### src/rtl/pc_sequencer_pkg.sv
// Shared definitions for the program-counter sequencer: state encoding and
// the default datapath width / reset address used by every file of the block.
package pc_seq_pkg;

    localparam int          DEFAULT_WIDTH    = 32;
    localparam logic [31:0] DEFAULT_RESET_PC = 32'h0000_0000;

    // Sequencer states; encodings are fixed so that debug probes of the
    // state register read the same on every build.
    typedef enum logic [1:0] {
        IDLE  = 2'd0,
        FETCH = 2'd1,
        EXEC  = 2'd2,
        HALT  = 2'd3
    } seq_state_t;

endpackage

### src/rtl/pc_sequencer_if.sv
// Instruction-memory request/acknowledge handshake between the sequencer
// (master, raises the request for address pc) and the instruction memory
// (slave, acknowledges when data for that pc is available).
interface pc_sequencer_if;

    logic imem_req;
    logic imem_ack;

    modport master (output imem_req, input imem_ack);
    modport slave  (input imem_req, output imem_ack);

endinterface

### src/rtl/pc_sequencer_next_sel.sv
// Combinational next-PC selection. Jump beats a taken branch, a taken branch
// beats sequential flow; any non-sequential choice is reported as a redirect
// so the sequencer can flush the datapath.
module pc_next_sel
    import pc_seq_pkg::*;
#(
    parameter int WIDTH = DEFAULT_WIDTH
) (
    input  logic [WIDTH-1:0] pc,
    input  logic             branch,
    input  logic             zero,
    input  logic             jump,
    input  logic [WIDTH-1:0] branch_end,
    input  logic [WIDTH-1:0] jump_end,
    output logic [WIDTH-1:0] pc_plus_one,
    output logic [WIDTH-1:0] next_pc,
    output logic             redirect
);

    // Pick the successor address; the increment simply wraps with no carry out.
    always_comb begin
        pc_plus_one = pc + WIDTH'(1);
        next_pc     = pc_plus_one;
        redirect    = 1'b0;
        if (jump) begin
            next_pc  = jump_end;
            redirect = 1'b1;
        end else if (branch && zero) begin
            next_pc  = branch_end;
            redirect = 1'b1;
        end
    end

endmodule

### src/rtl/pc_sequencer.sv
// Program-counter sequencer: owns the PC, fetches each instruction through the
// imem handshake, exposes it to the datapath for a single execute cycle, then
// advances, redirects (with a one-cycle flush) or stops for good on halt.
module pc_sequencer
    import pc_seq_pkg::*;
#(
    parameter int             WIDTH    = DEFAULT_WIDTH,
    parameter logic [WIDTH-1:0] RESET_PC = WIDTH'(DEFAULT_RESET_PC)
) (
    input  logic               clock,
    input  logic               reset_n,
    pc_sequencer_if.master     imem,
    input  logic               branch,
    input  logic               zero,
    input  logic               jump,
    input  logic [WIDTH-1:0]   branchEnd,
    input  logic [WIDTH-1:0]   jumpEnd,
    input  logic               halt,
    output logic [WIDTH-1:0]   pc,
    output logic [WIDTH-1:0]   pcmais,
    output logic               instr_valid,
    output logic               flush,
    output logic               halted,
    output logic [WIDTH-1:0]   instrCount
);

    seq_state_t       state;
    seq_state_t       state_next;
    logic [WIDTH-1:0] next_pc_sel;
    logic             redirect;

    pc_next_sel #(
        .WIDTH (WIDTH)
    ) u_next_sel (
        .pc          (pc),
        .branch      (branch),
        .zero        (zero),
        .jump        (jump),
        .branch_end  (branchEnd),
        .jump_end    (jumpEnd),
        .pc_plus_one (pcmais),
        .next_pc     (next_pc_sel),
        .redirect    (redirect)
    );

    // State register; reset wins in every state, discarding any pending ack.
    always_ff @(posedge clock) begin
        if (!reset_n) begin
            state <= IDLE;
        end else begin
            state <= state_next;
        end
    end

    // Next-state decode plus the Moore outputs, so request and valid can never overlap.
    always_comb begin
        state_next    = state;
        imem.imem_req = 1'b0;
        instr_valid   = 1'b0;
        halted        = 1'b0;
        case (state)
            IDLE: begin
                state_next = FETCH;
            end
            FETCH: begin
                imem.imem_req = 1'b1;
                if (imem.imem_ack) begin
                    state_next = EXEC;
                end
            end
            EXEC: begin
                instr_valid = 1'b1;
                state_next  = halt ? HALT : FETCH;
            end
            HALT: begin
                halted = 1'b1;
            end
            default: begin
                state_next = IDLE;
            end
        endcase
    end

    // PC, flush and retire counter only move at the end of an execute cycle;
    // flush therefore lasts exactly one cycle even if the following fetch stalls.
    always_ff @(posedge clock) begin
        if (!reset_n) begin
            pc         <= RESET_PC;
            flush      <= 1'b0;
            instrCount <= '0;
        end else begin
            flush <= 1'b0;
            if (state == EXEC) begin
                instrCount <= instrCount + WIDTH'(1);
                if (!halt) begin
                    pc    <= next_pc_sel;
                    flush <= redirect;
                end
            end
        end
    end

endmodule

### src/flat_wrapper.sv
// flat-port wrapper written by rule: the top's interface ports become plain ports
module pc_sequencer_flat import pc_seq_pkg::*;
#(
    parameter int             WIDTH    = DEFAULT_WIDTH,
    parameter logic [WIDTH-1:0] RESET_PC = WIDTH'(DEFAULT_RESET_PC)
)
  (clock, reset_n, branch, zero, jump, branchEnd, jumpEnd, halt, pc, pcmais, instr_valid, flush, halted, instrCount, imem_imem_req, imem_imem_ack);
  pc_sequencer_if imem_i ();
  input  logic clock;
  input  logic reset_n;
  input  logic branch;
  input  logic zero;
  input  logic jump;
  input  logic [WIDTH-1:0] branchEnd;
  input  logic [WIDTH-1:0] jumpEnd;
  input  logic halt;
  output logic [WIDTH-1:0] pc;
  output logic [WIDTH-1:0] pcmais;
  output logic instr_valid;
  output logic flush;
  output logic halted;
  output logic [WIDTH-1:0] instrCount;
  output wire logic [$bits(imem_i.imem_req)-1:0] imem_imem_req;
  input wire logic [$bits(imem_i.imem_ack)-1:0] imem_imem_ack;
  assign imem_imem_req = imem_i.imem_req;
  assign imem_i.imem_ack = imem_imem_ack;
  pc_sequencer #(.WIDTH(WIDTH), .RESET_PC(RESET_PC)) u_core (.clock(clock), .reset_n(reset_n), .imem(imem_i), .branch(branch), .zero(zero), .jump(jump), .branchEnd(branchEnd), .jumpEnd(jumpEnd), .halt(halt), .pc(pc), .pcmais(pcmais), .instr_valid(instr_valid), .flush(flush), .halted(halted), .instrCount(instrCount));
endmodule
### config.mk
export PLATFORM = asap7
export DESIGN_NAME = pc_sequencer_flat
export DESIGN_NICKNAME = d
export VERILOG_FILES = /design/src/rtl/pc_sequencer_pkg.sv /design/src/rtl/pc_sequencer_if.sv /design/src/rtl/pc_sequencer_next_sel.sv /design/src/rtl/pc_sequencer.sv /design/src/flat_wrapper.sv
export SDC_FILE = /design/constraint.sdc
export NUM_CORES = 1
export LEC_CHECK = 0
export ABC_AREA = 1
export BUFFER_PORTS_ARGS = -buffer_cell BUFx2_ASAP7_75t_R
export CAP_MARGIN = 20
export CORE_MARGIN = 0.75
export CORE_UTILIZATION = 45
export CORNER = TC
export DETAILED_ROUTE_END_ITERATION = 12
export PLACE_DENSITY_LB_ADDON = 0.12
export SETUP_SLACK_MARGIN = 50.0
export SLEW_MARGIN = 10
export SYNTH_ARGS = -nofsm -noshare
export SYNTH_HDL_FRONTEND = slang
export SYNTH_HIERARCHICAL = 1
export SYNTH_MINIMUM_KEEP_SIZE = 0
export SYNTH_SLANG_ARGS = --single-unit
export TNS_END_PERCENT = 10
### constraint.sdc
# times in ps, capacitances in fF
create_clock -name clock -period 250 [get_ports clock]
set_input_delay 25 -clock clock [delete_from_list [all_inputs] [get_ports clock]]
set_output_delay 25 -clock clock [all_outputs]
set_load 1 [all_outputs]
==> impl_metrics.csv, run 1 <==
group,metric,value,unit
timing,timing.setup.tns,-2545,ps
synthesis,synth_comb_area_leader,"simple AND/OR/NAND/NOR gates",
worst_setup_path,r2r_cells,13,
cells_and_area,fin_area,118,um2
synthesis,avgSynthCellArea,0.111,um2
global_routing,grt_pass1_wl,3.45,mm
synthesis,synth-main-ff-cell,"DFFHQNx1",
place,pre_cts_ws,-23.3,ps
worst_setup_path,worstPathMaxFanout,4,
detailed_routing,post_drt_via_cell_ratio,6.40,
clocking,numClockSinks,67,
timing,fmax,3000,MHz
synthesis,synth-seq-cells,67,
synthesis,yosysWarningCount,34,
timing,setup_viol,57,
detailed_routing,dr.pass1.iters,3,
worst_setup_path,cpPeakStageDelay,57,ps
global_routing,grt_pass1_vias,7239,
pwr,vdd_drop_max,2650,uV
place,dpl_cell_area,107,um2
synthesis,synth-compound-area-share,0.252,
worst_setup_path,cp.required,225,ps
synthesis,synth_seq_area_share,0.236,
worst_setup_path,crit_top_cell,"BUFx3",
clocking,root_buffer,"BUFx4",
cells_and_area,syn2layout_area_growth,43.0,%
global_routing,grt_max_degree,42,
synthesis,synthArstFlopShare,0,
pwr,leakage,134,nW
worst_setup_path,crit_arrival,309,ps
worst_setup_path,cp-end-kind,"primary output",
worst_setup_path,cp_num_cells,10,
timing,tightest_slew,119,ps
clocking,clk_latency,63,ps
place,gp_congestion,0.603,
job,cap_violations,0,
timing,drv_slew,0,
die,initial_utilization,0.453,
cells_and_area,fillCellCount,1006,
worst_setup_path,timing.rr.start,"u_core/pc[6]$_SDFFE_PN0P_",
timing,timing.final.crit_share,1.33,
detailed_routing,drt_iter0_drc,87,
detailed_routing,detail-route-antenna-nets,0,
die,io_pins,171,
global_routing,grt_overflow,0,
die,fp-row-count,50,
timing,hold_ws,3.33,ps
worst_setup_path,r2r-end,"u_core/pc[21]$_SDFFE_PN0P_",
cells_and_area,num-nets-final,1130,
cells_and_area,seqCellArea,19.6,um2
detailed_routing,wl_m3,1.00,mm
timing,max_slew_margin,0.627,
detailed_routing,wl_per_cell,1.88,um
worst_setup_path,cp_top_family,"simple AND/OR/NAND/NOR gates",
run_status,status,"finished, violations left",
die,die_w,15.1,um
timing,finalHoldViolCount,0,
die,dieArea,227,um2
worst_setup_path,crit_chain,"INVx2 > NAND2x2 > BUFx3 > NOR2x1 > NAND2x1 > NOR2x2 > BUFx3 > AO21x1 > AND2x2 > BUFx3",
worst_setup_path,cp-start-kind,"register",
detailed_routing,drc,0,
hold_path,hold_path.class,"in -> reg",
hold_path,holdCritStartpoint,"jumpEnd[14]",
cells_and_area,layout-drive-gt1-share,0.556,
timing,rsz0062_at_grt,"true",
detailed_routing,num_vias,7446,
clocking,numCtsBuffers,9,
run_status,violations,"negative setup slack",
place,port_buffers,170,
worst_setup_path,critPathSlowestCell,"DFFHQNx1",
worst_setup_path,reg2reg_slack,-47,ps
clocking,cts_tree,"built",
place,hpwl,1.71,mm
synthesis,synthAdderAreaFrac,0,
cells_and_area,multi_input_area,57.5,um2
synthesis,synth_fp_nets,819,
synthesis,synth_area,82.8,um2
cells_and_area,antenna_cells,0,
global_routing,track_usage,0.119,
clocking,clk_pin_slew,24,ps
timing,worst_clock_skew,3.76,ps
synthesis,yosys.area_share.simple,0.392,
timing,period_minus_slack,334,ps
hold_path,hold_depth,4,
detailed_routing,wl_m2,900,um
detailed_routing,wl_m4,201,um
clocking,clk_path_buf_depth,2,
timing,finalWorstSetupSlack,-83.5,ps
synthesis,ys_types,26,
synthesis,synth_xor_area_frac,0.0310,
synthesis,synthCells,748,
die,core,183,um2
cells_and_area,finish.utilization,0.647,
worst_setup_path,critPathBufInv,4,
clocking,htreeDepth,3,
die,die_h,15.1,um
worst_setup_path,crit_type,"reg -> out",
detailed_routing,wl,2.19,mm
hold_path,hold_end,"u_core/pc[14]$_SDFFE_PN0P_",
pwr,power_density,6650,nW/um2
-- worst reg2reg max path, stage delays in order (launching register included) --
cell and delay, ps:
DFFHQNx1 57, INVx2 19, NAND2x1 19, NOR2x1 18, NAND2x1 21, NOR2x2 26, INVx3 17, OAI21x1 15
NAND2x2 14, BUFx3 18, BUFx3 15, OAI21x1 14, NAND2x2 13, OA21x2 22
-- sequential cells by signal (all words and copies together), names as in the netlist --
name / flops
u_core/pc: 32
u_core/flush: 1
u_core/instrCount: 32
u_core/state: 2
-- final cells by class --
| cell class | instances | area share |
|---|---|---|
| Sequential cell | 67 | 0.165 |
| Timing Repair Buffer | 329 | 0.256 |
| Tap cell | 100 | 0.0246 |
| Multi-Input combinational cell | 535 | 0.486 |
| Clock buffer | 13 | 0.0167 |
| Inverter | 117 | 0.0508 |
| Clock inverter | 2 | 0.00123 |
-- layer usage --
layer | track usage | up-vias | share of wire
M1 | - | 2972 | -
M2 | 0.281 | 3982 | 0.41
M3 | 0.226 | 391 | 0.46
M4 | 0.0344 | 101 | 0.092
M5 | 0.0404 | 0 | 0.039
M6 | 0 | 0 | 0
M7 | 0 | - | 0
-- power by group --
part	switching, mW	internal (mW)	leakage (nW)
Clock	0.121	0.158	2.86
Sequential	0.00339	0.325	14.8
Combinational	0.0855	0.0947	117
Total	0.210	0.578	134
-- worst max path at each step --
stage                                       to                       from
global route                        pcmais[29]  u_core/pc[0]$_SDFFE_PN0P_
CTS                                 pcmais[18]  u_core/pc[0]$_SDFFE_PN0P_
finish                              pcmais[30]  u_core/pc[6]$_SDFFE_PN0P_
detailed placement  u_core/pc[17]$_SDFFE_PN0P_  u_core/pc[3]$_SDFFE_PN0P_
global placement                    pcmais[29]  u_core/pc[2]$_SDFFE_PN0P_
floorplan           u_core/pc[21]$_SDFFE_PN0P_  u_core/pc[0]$_SDFFE_PN0P_
-- through the flow --
step / power [mW] / instances
finish: 0.787 / 1163
floorplan: 0.441 / 748
detailed placement: 0.501 / 1100
global placement: 0.499 / 1100
CTS: 0.786 / 1155
global route: 0.808 / 1163
-- cell families after synthesis --
group                  count (synthesis)
XOR/XNOR                              16
AND/OR/NAND/NOR                      324
buffers and inverters                146
flip-flops                            67
AO/OA/AOI/OAI                        195
-- synthesized netlist by cell type, types with 4 or more instances --
cell type / instances / area share
AND3x1: 7 / 0.0074
AO21x1: 30 / 0.032
OA211x2: 4 / 0.0056
NOR2x1: 99 / 0.10
INVx1: 114 / 0.060
NAND2x2: 14 / 0.025
NAND3x1: 23 / 0.045
OA21x2: 82 / 0.10
XOR2x2: 11 / 0.021
AND2x2: 34 / 0.036
DFFHQNx1: 67 / 0.24
BUFx2: 27 / 0.024
NAND2x1: 120 / 0.13
AOI22x1: 8 / 0.014
NOR2x2: 11 / 0.019
AOI21x1: 23 / 0.032
XNOR2x2: 5 / 0.0097
OAI21x1: 48 / 0.068
NOR3x1: 10 / 0.019
-- placed cells by master, fill, tap and decap left out, drive strengths merged --
master / Yosys / final
NAND3: 24 / 24
INV: 117 / 119
NOR2: 110 / 110
OA21: 82 / 82
XOR2: 11 / 11
OAI21: 48 / 48
OR3: 1 / 1
AND2: 34 / 34
OR2: 2 / 2
NAND2: 134 / 134
DFFHQN: 67 / 67
AOI22: 8 / 8
NOR3: 10 / 10
AND4: 2 / 2
AO21: 30 / 30
OA211: 4 / 4
AOI21: 23 / 23
AND3: 7 / 7
BUF: 29 / 342
XNOR2: 5 / 5
-- what timing repair did --
item,in CTS,in global routing
pin swaps,86,43
cloned,0,0
resized for setup,148,34
setup buffers,23,6
hold endpoints to repair,19,2
hold buffers,17,2
setup endpoints to repair,154,158
Power figures use the tool's default switching activity.
==> inputs of run 2 (changes only) <==
SYNTH_HIERARCHICAL = default   (was 1)
SYNTH_MINIMUM_KEEP_SIZE = default   (was 0)
==> run 2 against run 1 <==
The flow still finishes with violations (negative setup slack). Setup slack improved by 7.2 ps. Routed wire length fell by 4.7%. Critical path depth fell by 3. First-iteration DRC count fell by 22%. Via count fell by 3.1%. Largest cell class unchanged.
==> impl_metrics.csv, run 2 <==
group,metric,value,unit
run_status,status,"finished, violations left",
run_status,violations,"negative setup slack",
worst_setup_path,critPathSlowestCell,"DFFHQNx1",
worst_setup_path,timing.rr.start,"u_core.pc[2]$_SDFFE_PN0P_",
die,initial_utilization,0.456,
synthesis,synth_top_cell_by_area,"DFFHQNx1",
pwr,switchingPower,0.212,mW
pwr,switching_share,0.273,
timing,period_minus_slack,326,ps
synthesis,synth_most_common_cell,"NOR2x1",
place,hpwl,1.61,mm
clocking,cts_tree,"built",
cells_and_area,layout-drive-gt1-share,0.586,
worst_setup_path,cp-end-kind,"primary output",
cells_and_area,syn2layout_area_growth,46.4,%
pwr,leakage,126,nW
worst_setup_path,critPathBufInv,1,
synthesis,synthCells,672,
cells_and_area,num-nets-final,1093,
worst_setup_path,reg2reg_slack,-24,ps
timing,finalHoldViolCount,0,
worst_setup_path,cp_num_cells,7,
global_routing,track_usage,0.118,
worst_setup_path,r2r-end,"u_core.pc[26]$_SDFFE_PN0P_",
detailed_routing,post_drt_via_cell_ratio,6.42,
global_routing,grt_overflow,0,
clocking,numClockSinks,67,
cells_and_area,antenna_cells,0,
synthesis,synth-main-ff-cell,"DFFHQNx1",
synthesis,synth_area,77.6,um2
cells_and_area,top_regs,"u_core.instrCount: 32 flops, u_core.pc: 32 flops, u_core.state: 2 flops",
clocking,clk_latency,65,ps
synthesis,synthTopCellsByArea,"DFFHQNx1 25%, AOI21x1 11%, NOR2x1 10%",
pwr,clkPwrFrac,0.357,
synthesis,yosysWarningCount,1,
timing,max_slew_margin,0.562,
die,io_pins,171,
cells_and_area,stdcell_count,1123,
hold_path,hold_depth,4,
timing,setup_viol,47,
clocking,numCtsBuffers,9,
pwr,power_density,6820,nW/um2
synthesis,synth_fp_nets,743,
pwr,pwr-share-seq,0.428,
synthesis,synth_seq_area_share,0.252,
cells_and_area,final_common_cell,"BUFx2",
timing,rsz0062_at_grt,"true",
place,gp_congestion,0.568,
global_routing,grt_max_degree,33,
cells_and_area,fillCellCount,917,
detailed_routing,wl_per_cell,1.86,um
clocking,root_buffer,"BUFx4",
worst_setup_path,crit_type,"reg -> out",
die,core,170,um2
synthesis,synthTopCellsByCount,"89 x NOR2x1, 78 x INVx1, 73 x AOI21x1",
hold_path,hold_end,"u_core.pc[21]$_SDFFE_PN0P_",
synthesis,yosys.area.top_type_share,0.252,
worst_setup_path,r2r_cells,9,
detailed_routing,drt_iter0_drc,68,
job,cap_violations,0,
die,die_h,14.6,um
detailed_routing,num_vias,7215,
worst_setup_path,crit_arrival,301,ps
detailed_routing,detail-route-antenna-nets,0,
worst_setup_path,crit_chain,"NOR2x1 > NAND2x2 > NOR2x2 > NAND2x2 > NOR2x1 > XOR2x2 > BUFx3",
synthesis,synth-seq-cells,67,
global_routing,grt_pass1_wl,3.24,mm
die,fp-row-count,48,
pwr,p_comb_frac,0.215,
timing,fmax,3060,MHz
detailed_routing,dr.pass1.iters,4,
worst_setup_path,cp_top_family,"simple AND/OR/NAND/NOR gates",
pwr,power,0.775,mW
synthesis,synthArstFlopShare,0,
synthesis,ys_types,26,
worst_setup_path,worstPathMaxFanout,6,
hold_path,hold_path.class,"in -> reg",
pwr,vdd_drop_max,3970,uV
pwr,power.internal,0.563,mW
worst_setup_path,cp-start-kind,"register",
worst_setup_path,cp.required,225,ps
die,die_w,14.6,um
timing,finalWorstSetupSlack,-76.3,ps
timing,worst_clock_skew,4.86,ps
cells_and_area,final_cell_mix,"180 x BUFx2, 167 x BUFx3, 85 x NOR2x1, 73 x AOI21x1, 65 x DFFHQNx1",
detailed_routing,drc,0,
clocking,clk_pin_slew,24,ps
die,dieArea,214,um2
clocking,clk_path_buf_depth,2,
worst_setup_path,cpPeakStageDelay,67,ps
timing,tightest_slew,140,ps
place,port_buffers,170,
synthesis,avgSynthCellArea,0.115,um2
place,dp.cells,1016,
detailed_routing,wl,2.09,mm
timing,timing.final.crit_share,1.31,
hold_path,holdCritStartpoint,"jumpEnd[21]",
timing,drv_slew,0,
global_routing,grt_pass1_vias,7014,
clocking,htreeDepth,3,
-- run 2: cell count changes after synthesis, sizes merged, moves of 11 or more --
cell | before | now
NAND2 | 134 | 66
OAI21 | 48 | 36
OA21 | 82 | 58
XOR2 | 11 | 22
NAND3 | 24 | 10
AOI21 | 23 | 73
INV | 117 | 86
-- run 2: what timing repair did --
| item | in CTS | in global routing |
|---|---|---|
| endpoints found under the setup margin | 148 | 157 |
| pin swaps | 58 | 50 |
| setup buffers | 9 | 6 |
| gates resized for setup | 136 | 47 |
| hold buffers | 71 | 5 |
| endpoints found under the hold margin | 31 | 5 |
-- run 2: metrics by stage --
step | setup WS (ps) | hold slack [ps] | cell area (um2) | TNS, ps | utilization
detailed placement | -10.4 | 40.9 | 100 | -139 | 0.589
CTS | -77.5 | 0.000291 | 111 | -2065 | 0.654
finish | -76.3 | 2.21 | 114 | -2062 | 0.668
global route | -87.9 | 0.150 | 114 | -2590 | 0.668
global placement | -5.85 | 40.7 | 100 | -64.6 | 0.589
floorplan | -15.1 | 21.7 | 77.7 | -147 | -
-- run 2: worst max-delay path by stage --
| stage | startpoint | end |
|---|---|---|
| after floorplan | u_core.pc[0]$_SDFFE_PN0P_ | u_core.pc[28]$_SDFFE_PN0P_ |
| after global placement | u_core.pc[9]$_SDFFE_PN0P_ | pcmais[31] |
| after detailed placement | u_core.pc[9]$_SDFFE_PN0P_ | u_core.pc[31]$_SDFFE_PN0P_ |
| after CTS | u_core.pc[9]$_SDFFE_PN0P_ | pcmais[16] |
| after global routing | u_core.pc[3]$_SDFFE_PN0P_ | pcmais[26] |
| final | u_core.pc[2]$_SDFFE_PN0P_ | pcmais[26] |
-- run 2: power groups by stage --
stage | combinational (mW) | sequential, mW | clock [mW]
final | 0.166 | 0.332 | 0.277
after global routing | 0.173 | 0.332 | 0.289
after CTS | 0.161 | 0.332 | 0.279
after detailed placement | 0.133 | 0.345 | 0
after global placement | 0.132 | 0.345 | 0
after floorplan | 0.0810 | 0.346 | 0
-- run 2: logic make-up after synthesis --
family,after synthesis,synth area share
AO/OA/AOI/OAI,218,0.303
XOR/XNOR,22,0.0455
buffers and inverters,118,0.0846
flip-flops,67,0.252
AND/OR/NAND/NOR,247,0.315
-- run 2: layer usage --
metal	vias to the layer above	wire, um	GRT usage
M1	2893	-	-
M2	3762	817	0.277
M3	471	963	0.230
M4	89	226	0.0346
M5	0	79	0.0343
M6	0	0	0
M7	-	0	0
-- run 2: layout make-up --
type / instances / area [um2] / share of cell area
tap: 96 / 2.80 / 0.0247
timing repair buffer: 371 / 31.7 / 0.279
clock buffer: 13 / 1.84 / 0.0162
sequential: 67 / 19.6 / 0.172
inverter: 86 / 4.93 / 0.0434
multi-input combinational: 487 / 52.5 / 0.462
clock inverter: 3 / 0.292 / 0.00257
-- run 2: worst register-to-register path: cells and delay by family, from the launching register on --
kind                   cells  stage delay, ps
flip-flops                 1              67
AND/OR/NAND/NOR            5             116
buffers and inverters      1              17
XOR/XNOR                   1              37
AO/OA/AOI/OAI              2              24
